### src/rtl/gate_check_sat_counter.sv
// Up-counter that clears synchronously and sticks at its all-ones value
// instead of wrapping.
module gate_check_sat_counter #(
   parameter int W = 8
) (
   input  logic         clk,
   input  logic         rst_n,
   input  logic         clr,
   input  logic         inc,
   output logic [W-1:0] q
);

   function automatic logic [W-1:0] sat_inc(input logic [W-1:0] v);
      if (v == {W{1'b1}})
         return v;
      return v + W'(1);
   endfunction

   always_ff @(posedge clk or negedge rst_n) begin
      if (!rst_n)
         q <= '0;
      else if (clr)
         q <= '0;
      else if (inc)
         q <= sat_inc(q);
   end

endmodule

### config.mk
export PLATFORM = ihp-sg13g2
export DESIGN_NAME = gate_check_sat_counter
export DESIGN_NICKNAME = d
export VERILOG_FILES = /design/src/rtl/gate_check_sat_counter.sv
export SDC_FILE = /design/constraint.sdc
export NUM_CORES = 1
export LEC_CHECK = 0
export BUFFER_PORTS_ARGS = -buffer_cell sg13g2_buf_2
export CAP_MARGIN = 20
export CELL_PAD_IN_SITES_DETAIL_PLACEMENT = 1
export CELL_PAD_IN_SITES_GLOBAL_PLACEMENT = 2
export CORE_AREA = 17 17 80 83
export CTS_CLUSTER_SIZE = 8
export DETAILED_ROUTE_END_ITERATION = 7
export DIE_AREA = 0 0 97 100
export PLACE_DENSITY = 0.46
export REMOVE_ABC_BUFFERS = 1
export SYNTH_ARGS = -nofsm -noshare
export SYNTH_HDL_FRONTEND = slang
export SYNTH_SLANG_ARGS = --single-unit
### constraint.sdc
create_clock -name clk -period 0.88 [get_ports clk]
set_clock_uncertainty 0.05 [all_clocks]
set_input_delay 0.044 -clock clk [delete_from_list [all_inputs] [get_ports clk]]
set_output_delay 0.044 -clock clk [all_outputs]
set_load 0.1 [all_outputs]
==> impl_metrics.yaml, run 1 <==
worst_setup_path:
  path_buf_inv: 2
  critPathRequiredTime_ns: 0.87
  path_class: "flop to flop"
  cpMostUsedCell: "buf_2"
  r2r_setup_slack_ns: 0.05
  slowest_delay_ns: 0.20
  cp_max_fo: 5
  crit_family: "buffers and inverters"
  crit_arrival_ns: 0.81
  slowest_stage: "dfrbpq_1"
  cp-start-kind: "flop"
  endpoint_kind: "flop"
  crit_chain: "buf_2, nand4_1, buf_2, a21oi_2, a21oi_1"
die:
  die-height_um: 100
  fp.dieW_um: 97
  start_util: 0.197
  io_pins: 12
  die_area_mm2: 0.00970
  fp.coreArea_mm2: 0.00377
  nWellTaps: 0
  rows: 16
yosys:
  synth_comb_area_leader: "simple AND/OR/NAND/NOR gates"
  synth_area_leaders: "dfrbpq_1 (53%), a21oi_1 (9.8%), nor3_1 (7.3%), and4_1 (5.9%), and3_1 (5.1%)"
  synth_cells: 43
  synth_xor_xnor_area_share: 0
  synth_area_um2: 742
  ys_warn_count: 1
  synth-compound-area-share: 0.122
  ys_ff_latch: 8
  synth-simple-area-share: 0.303
  syn_area_per_cell_um2: 17.3
  synthMuxAreaShare: 0
  ys_seq_area_frac: 0.528
  synth_ff_type: "dfrbpq_1"
  ys_types: 14
  synth_common_cells: "a21oi_1 (8), dfrbpq_1 (8), nor3_1 (6)"
  synth_top_area_cell: "dfrbpq_1"
  yosysTopAreaCellShare: 0.528
global_route:
  antenna_found_initial: 0
  grt_overflow_total: 0
  track_usage: 0.0295
  grt_max_degree: 9
  grt_pass1_vias: 445
  grt_pass1_wl_um: 2940
drt:
  wirelength_um: 1810
  drt-initial-drc-count: 7
  wl_metal2_um: 897
  wl_per_cell_um: 27.4
  drc: 0
  wl_metal4_um: 24
  viasPerCell: 6.15
  ant_nets: 0
  routed-via-count: 406
  firstDrtPassIters: 4
  wl_metal3_um: 889
clock_tree:
  clockBufferDepth: 2
  clk_pin_slew_ns: 0.05
  numCtsBuffers: 3
  cts_tree: "done"
  cts.sinks: 8
  clk_latency_ns: 0.15
  cts_root_buf: "buf_2"
  htreeDepth: 1
timing:
  timing.fmax_mhz: 1210
  setup_slack_ns: 0.0538
  slew_headroom: 0.913
  worstMarginPinSlew_ns: 0.217
  period_minus_slack_ns: 0.826
  rsz0062_at_grt: "false"
  period_share: 0.939
  setup-violations-final: 0
  setup-tns-final_ns: 0
  final-hold-violation-count: 0
  drv_fanout: 0
  drv_slew: 0
place:
  place_ws_ns: 0.0130
  post-dp-hpwl_um: 1430
  gp_congestion: 0.470
  port_buffers: 11
  dp_cells: 61
cells_and_area:
  regMostFlops: "q"
  largestRegisters: "q (8)"
  multi_input_area_um2: 330
  seqCellArea_um2: 392
  drive_gt1_frac: 0.318
  nets: 72
  largest_register_ffs: 8
  final_cells: 66
  diodes: 0
  fillerInstances: 291
  syn2layout_area_growth_pct: 28.1
power:
  power_density_mw_per_mm2: 746
  leakage_nw: 172
  irDropWorstVdd_mv: 1.14
run_status:
  status: "completed"
flow_run:
  cap_violations: 0
worst_hold_path:
  hold_path_class: "input port to flop"
[cell type report]
type                       instances  area share
sequential                         8       0.412
multi-input combinational         32       0.347
timing repair buffer              21       0.200
clock buffer                       3      0.0286
inverter                           2      0.0115
[worst reg2reg max path, stage delays in order, from the launching register on]
cell and delay (ns):
dfrbpq_1 0.20, buf_2 0.10, nand4_1 0.11, buf_2 0.11, a21oi_2 0.08, a21oi_1 0.07
[repair_timing]
| item | 4_1_cts | 5_1_grt |
|---|---|---|
| resized for setup | 1 | 7 |
| hold buffers | 0 | 0 |
| setup buffers | 0 | 2 |
| pin swaps | 0 | 2 |
| hold endpoints to repair | 0 | 0 |
| setup endpoints to repair | 1 | 8 |
| gates cloned | 0 | 0 |
[per-layer routing]
metal / share of wire / track usage / vias up
Metal1: - / - / 211
Metal2: 0.50 / 0.0719 / 188
Metal3: 0.49 / 0.0494 / 7
Metal4: 0.013 / 0 / 0
Metal5: 0 / 0 / -
[path summary, 6_finish.rpt]
check | endpoint | depth (start not counted) | start
min in group asynchronous | q[6] | 1 | rst_n
max in group asynchronous | q[3] | 1 | rst_n
hold reg to reg | q[4] | 2 | q[4]
hold / removal | q[7] | 2 | clr
setup reg to reg | q[3] | 5 | q[1]
setup / recovery | q[3] | 5 | q[1]
[report_power, final]
group / internal (mW) / switching (mW)
Combinational: 0.0147 / 0.0452
Sequential: 0.497 / 0.00236
Clock: 0.0676 / 0.0825
Total: 0.579 / 0.130
[cell families after synthesis]
| group | count (synthesis) |
|---|---|
| compound gates | 10 |
| flops | 8 |
| buf+inv | 3 |
| simple gates | 22 |
[per-stage QoR]
stage                     utilization  cell area, um2  hold WS (ns)  total power, mW
final                           0.252             951        0.0187            0.710
after global placement          0.232             876         0.190            0.567
after floorplan                     -             719        0.0467            0.540
after global routing            0.252             951        0.0177            0.741
after CTS                       0.241             909        0.0181            0.716
after detailed placement        0.232             876         0.188            0.566
[cell usage in the layout, fill, tap and decap left out, drive strengths merged]
| cell type | Yosys | final |
|---|---|---|
| nor3 | 6 | 6 |
| inv | 2 | 2 |
| nand2 | 2 | 2 |
| and2 | 2 | 2 |
| nor2 | 1 | 1 |
| nor2b | 1 | 1 |
| nand3 | 2 | 2 |
| o21ai | 2 | 2 |
| dfrbpq | 8 | 8 |
| buf | 1 | 24 |
| and3 | 3 | 3 |
| and4 | 3 | 3 |
| a21oi | 8 | 8 |
| nand4 | 2 | 2 |
Power figures use the tool's default switching activity.
==> run 2: changes to the inputs <==
--- a/config.mk
+++ b/config.mk
@@ -13,7 +13,7 @@
 export CTS_CLUSTER_SIZE = 8
 export DETAILED_ROUTE_END_ITERATION = 7
 export DIE_AREA = 0 0 97 100
-export PLACE_DENSITY = 0.46
+export PLACE_DENSITY_LB_ADDON = 0.05
 export REMOVE_ABC_BUFFERS = 1
 export SYNTH_ARGS = -nofsm -noshare
 export SYNTH_HDL_FRONTEND = slang
==> run 2 against run 1 <==
  * Worst setup slack lost 0.014 ns
  * Wire length down 7.5%
  * Fmax shrank 1.7%
  * Sequential power about the same
  * Clock power is 3% lower
  * Hold slack gained 0.0078 ns
  * Largest power group unchanged
==> impl_metrics.yaml, run 2 (synthesized netlist as in run 1, its figures left out) <==
run_status:
  status: "completed"
power:
  p_switching_uw: 124
  seq_power_share: 0.710
  power_frac_comb: 0.083
  pwr-share-clk: 0.207
  irDropWorstVdd_mv: 3.88
  switching_share: 0.177
  p_int_uw: 579
  leakage_nw: 176
  power_density_mw_per_mm2: 785
  power_uw: 703
drt:
  firstDrtPassIters: 2
  ant_nets: 0
  viasPerCell: 6.28
  drc: 0
  wirelength_um: 1680
  routed-via-count: 383
  drt-initial-drc-count: 17
  wl_per_cell_um: 27.5
cells_and_area:
  regMostFlops: "q"
  final_core_util: 0.238
  nets: 67
  largest_register_ffs: 8
  fin_area_um2: 896
  mostFrequentLayoutCell: "buf_2"
  layout_common_cells: "buf_2 (18), dfrbpq_1 (8), a21oi_1 (7)"
  diodes: 0
  drive_gt1_frac: 0.328
  syn2layout_area_growth_pct: 20.8
  largestRegisters: "q (8)"
timing:
  rsz0062_at_grt: "true"
  slew_headroom: 0.913
  final-hold-violation-count: 0
  period_share: 0.955
  drv_fanout: 0
  drv_slew: 0
  setup-violations-final: 0
  worstMarginPinSlew_ns: 0.218
  timing.fmax_mhz: 1190
  setup_slack_ns: 0.0394
  timing.hold.ws_ns: 0.0264
  period_minus_slack_ns: 0.841
place:
  place_ws_ns: -0.0209
  port_buffers: 11
  placed_cell_area_um2: 851
  post-dp-hpwl_um: 1290
  gp_congestion: 0.487
clock_tree:
  clk_pin_slew_ns: 0.05
  cts_root_buf: "buf_2"
  clockBufferDepth: 2
  hold_buffers: 0
  htreeDepth: 1
  cts.sinks: 8
  numCtsBuffers: 3
  cts_tree: "done"
  clk_latency_ns: 0.15
die:
  nWellTaps: 0
  fp.coreArea_mm2: 0.00377
  fp.dieW_um: 97
  start_util: 0.197
  die-height_um: 100
  die_area_mm2: 0.00970
  rows: 16
  io_pins: 12
worst_setup_path:
  cp_max_fo: 4
  endpoint_kind: "flop"
  path_class: "flop to flop"
  crit_arrival_ns: 0.83
  critPathRequiredTime_ns: 0.87
  cp-start-kind: "flop"
  r2r_setup_slack_ns: 0.04
worst_hold_path:
  hold_path_class: "input port to flop"
global_route:
  grt_pass1_vias: 418
  track_usage: 0.0275
  antenna_found_initial: 0
  grt_pass1_wl_um: 2700
  grt_overflow_total: 0
  grt_max_degree: 9
flow_run:
  cap_violations: 0
## run 2: layer usage
metal | global-route usage | wire length (um) | up-vias
Metal1 | - | - | 202
Metal2 | 0.0591 | 799 | 179
Metal3 | 0.0517 | 877 | 2
Metal4 | 0 | 0 | 0
Metal5 | 0 | 0 | -
## run 2: worst paths after layout
path | startpoint | end | depth (start not counted)
min reg2reg | q[4] | q[4] | 2
max reg2reg | q[2] | q[4] | 5
max in group asynchronous | rst_n | q[1] | 1
min in group asynchronous | rst_n | q[5] | 1
min | clr | q[7] | 2
max | q[2] | q[4] | 5
## run 2: what timing repair did
action                                  4_1_cts  5_1_grt
endpoints found under the setup margin        2        5
resized for setup                             2        1
setup buffers                                 0        1
pin swaps                                     2        1
## run 2: stage by stage
step                std cells  setup TNS (ns)
global route               61         -0.0139
floorplan                  42           -1.91
CTS                        60               0
detailed placement         57         -0.0263
global placement           57         -0.0161
finish                     61               0
## run 2: layout make-up
class | instances | area, um2
Inverter | 2 | 10.9
Timing Repair Buffer | 16 | 143
Clock buffer | 3 | 27.2
Sequential cell | 8 | 392
Fill cell | 290 | 2880
Multi-Input combinational cell | 32 | 323
## run 2: worst max-delay path: stages, from the launching register on
cell and delay (ns):
dfrbpq_1 0.19, buf_2 0.09, nand4_1 0.12, buf_2 0.11, nor3_1 0.11, nor3_1 0.06
## run 2: power by group through the flow
stage	clock, mW	sequential (mW)	combinational [mW]
2_1_floorplan	0	0.534	0.00602
3_3_place_gp	0	0.507	0.0577
3_5_place_dp	0	0.507	0.0577
4_1_cts	0.148	0.499	0.0586
5_1_grt	0.167	0.499	0.0625
6_report	0.145	0.499	0.0585
==> run 3: changes to the inputs <==
--- a/config.mk
+++ b/config.mk
@@ -5,6 +5,7 @@
 export SDC_FILE = /design/constraint.sdc
 export NUM_CORES = 1
 export LEC_CHECK = 0
+export ABC_AREA = 1
 export BUFFER_PORTS_ARGS = -buffer_cell sg13g2_buf_2
 export CAP_MARGIN = 20
 export CELL_PAD_IN_SITES_DETAIL_PLACEMENT = 1
==> constraint.sdc (replaced) <==
create_clock -name clk -period 0.88 [get_ports clk]
set_clock_uncertainty 0.05 [all_clocks]
set_input_delay 0.132 -clock clk [delete_from_list [all_inputs] [get_ports clk]]
set_output_delay 0.132 -clock clk [all_outputs]
set_load 0.1 [all_outputs]
==> run 3 against run 2 <==
  * The flow now finishes with violations (setup timing)
  * Die area unchanged
  * Register-to-register slack worse by 0.21 ns
  * Via count up 27%
  * Critical path depth up 2
  * Largest cell class unchanged
==> impl_metrics.yaml, run 3 <==
run_status:
  status: "finished with violations"
  violations: "setup timing"
clock_tree:
  cts_root_buf: "buf_2"
  cts.sinks: 8
  numCtsBuffers: 3
  clk_pin_slew_ns: 0.04
  cts_tree: "done"
  htreeDepth: 1
  clk_latency_ns: 0.15
  clockBufferDepth: 2
timing:
  worstMarginPinSlew_ns: 0.213
  setup-violations-final: 8
  timing.fmax_mhz: 955
  period_minus_slack_ns: 1.05
  drv_fanout: 0
  rsz0062_at_grt: "true"
  setup_slack_ns: -0.168
  slew_headroom: 0.915
  drv_slew: 0
  final-hold-violation-count: 0
  setup-tns-final_ns: -1.10
  period_share: 1.19
cells_and_area:
  largest_register_ffs: 8
  final_core_util: 0.307
  diodes: 0
  syn2layout_area_growth_pct: 43.4
  regMostFlops: "q"
  drive_gt1_frac: 0.266
  layout_common_cells: "buf_1 (20), nand2_1 (10), nand3_1 (9), buf_2 (9), dfrbpq_1 (8)"
  nets: 100
  mostFrequentLayoutCell: "buf_1"
  largestRegisters: "q (8)"
worst_setup_path:
  cp_max_fo: 7
  endpoint_kind: "flop"
  timing.rr.end: "q[1]"
  cp-start-kind: "flop"
  reg2reg_from: "q[2]"
  crit_start: "q[2]"
  r2r_cells: 7
  path_class: "flop to flop"
  slowest_delay_ns: 0.19
  critPathRequiredTime_ns: 0.87
  r2r_setup_slack_ns: -0.17
  crit_arrival_ns: 1.03
  crit_chain: "nand3_1, nor3_2, nand4_1, nand2_2, nand2_2, nand2_1, nand2_1"
  slowest_stage: "dfrbpq_1"
yosys:
  synth_common_cells: "nand2_1 (15), nand3_1 (9), dfrbpq_1 (8), inv_1 (8), nor2_1 (7)"
  synth_ff_type: "dfrbpq_1"
  ys_types: 11
  synth_top_area_cell: "dfrbpq_1"
  yosysTopAreaCellShare: 0.485
  synth_cells: 60
  yosysMostFrequentCell: "nand2_1"
  synth-compound-area-share: 0.0225
  synth_xor_xnor_area_share: 0
  ys_seq_area_frac: 0.485
  synth_comb_area_leader: "simple AND/OR/NAND/NOR gates"
  synth_area_leaders: "dfrbpq_1 (49%), nand2_1 (13%), nand3_1 (10%), nor2_1 (6.3%), nor3_1 (5.6%)"
  synth_area_um2: 807
  syn_area_per_cell_um2: 13.5
  synthMuxAreaShare: 0
  ys_ff_latch: 8
  ys_warn_count: 1
  synth-simple-area-share: 0.429
power:
  switching_share: 0.205
  power_frac_comb: 0.158
  pwr-share-clk: 0.185
  irDropWorstVdd_mv: 5.72
  power_density_mw_per_mm2: 665
  p_int_uw: 612
  seq_power_share: 0.658
  power_uw: 770
  p_switching_uw: 158
  leakage_nw: 158
die:
  start_util: 0.214
  fp.dieW_um: 97
  rows: 16
  io_pins: 12
  fp.coreArea_mm2: 0.00377
  die-height_um: 100
  die_area_mm2: 0.00970
  nWellTaps: 0
worst_hold_path:
  hold_path_class: "input port to flop"
  min_from: "inc"
  whs_path_depth: 3
  min_to: "q[7]"
global_route:
  grt_pass1_wl_um: 3430
  antenna_found_initial: 0
  grt_max_degree: 9
  track_usage: 0.0334
  grt_pass1_vias: 562
  grt_overflow_total: 0
drt:
  wl_per_cell_um: 20.5
  wirelength_um: 1930
  drc: 0
  firstDrtPassIters: 4
  drt-initial-drc-count: 9
  routed-via-count: 485
  ant_nets: 0
  viasPerCell: 5.16
place:
  port_buffers: 11
  gp_congestion: 0.477
  post-dp-hpwl_um: 1550
flow_run:
  cap_violations: 0
run 3: cell types whose count changed in the layout (fill, tap and decap cells not counted), moves of 7 or more:
| cell | before | now |
|---|---|---|
| nand2_2 | 0 | 7 |
| nand3_1 | 2 | 9 |
| buf_2 | 18 | 9 |
| nand2_1 | 2 | 10 |
| buf_1 | 1 | 20 |
run 3: critical path: cells and delay by family (launching register included):
family	cells	cell delay, ns
simple gates	7	0.71
flops	1	0.19
run 3: power groups by stage:
stage	sequential, mW	clock, mW	combinational, mW
after floorplan	0.556	0	0.0201
after global placement	0.514	0	0.101
after detailed placement	0.514	0	0.100
after CTS	0.506	0.150	0.109
after global routing	0.506	0.166	0.132
final	0.507	0.142	0.122
run 3: cell type report:
cell class | count | area [um2]
multi-input combinational | 43 | 386
sequential | 8 | 392
inverter | 9 | 52.6
fill | 299 | 2620
clock buffer | 3 | 27.2
timing repair buffer | 31 | 299
run 3: repair_timing:
| item | CTS | global route |
|---|---|---|
| endpoints found under the setup margin | 10 | 12 |
| resized for setup | 6 | 9 |
| setup buffers | 5 | 1 |
| pin swaps | 0 | 2 |
| hold buffers | 0 | 0 |
run 3: worst max path at each step:
stage	slack, ns	depth (start not counted)	endpoint
3_5_place_dp	-0.18	7	q[3]
6_report	-0.17	7	q[1]
5_1_grt	-0.33	7	q[5]
4_1_cts	-0.18	7	q[2]
2_1_floorplan	-0.58	7	q[2]
3_3_place_gp	-0.15	8	q[5]
run 3: cells by family (layout without fill, tap and decap cells):
| family | after synthesis | after routing |
|---|---|---|
| simple gates | 41 | 41 |
| buf+inv | 9 | 43 |
| flops | 8 | 8 |
| compound gates | 2 | 2 |
run 3: metrics by stage:
step | hold slack, ns | setup slack, ns | instances | cell area, um2
after floorplan | 0.135 | -0.577 | 60 | 807
after global placement | 0.279 | -0.145 | 86 | 1020
after detailed placement | 0.280 | -0.184 | 86 | 1020
after CTS | 0.131 | -0.179 | 94 | 1110
after global routing | 0.128 | -0.331 | 94 | 1160
final | 0.136 | -0.168 | 94 | 1160
run 3: metal layers:
| layer | global-route usage | vias up | wire [um] |
|---|---|---|---|
| Metal1 | - | 273 | - |
| Metal5 | 0 | - | 0 |
| Metal3 | 0.0558 | 2 | 881 |
| Metal4 | 0 | 0 | 1 |
| Metal2 | 0.0815 | 210 | 1050 |
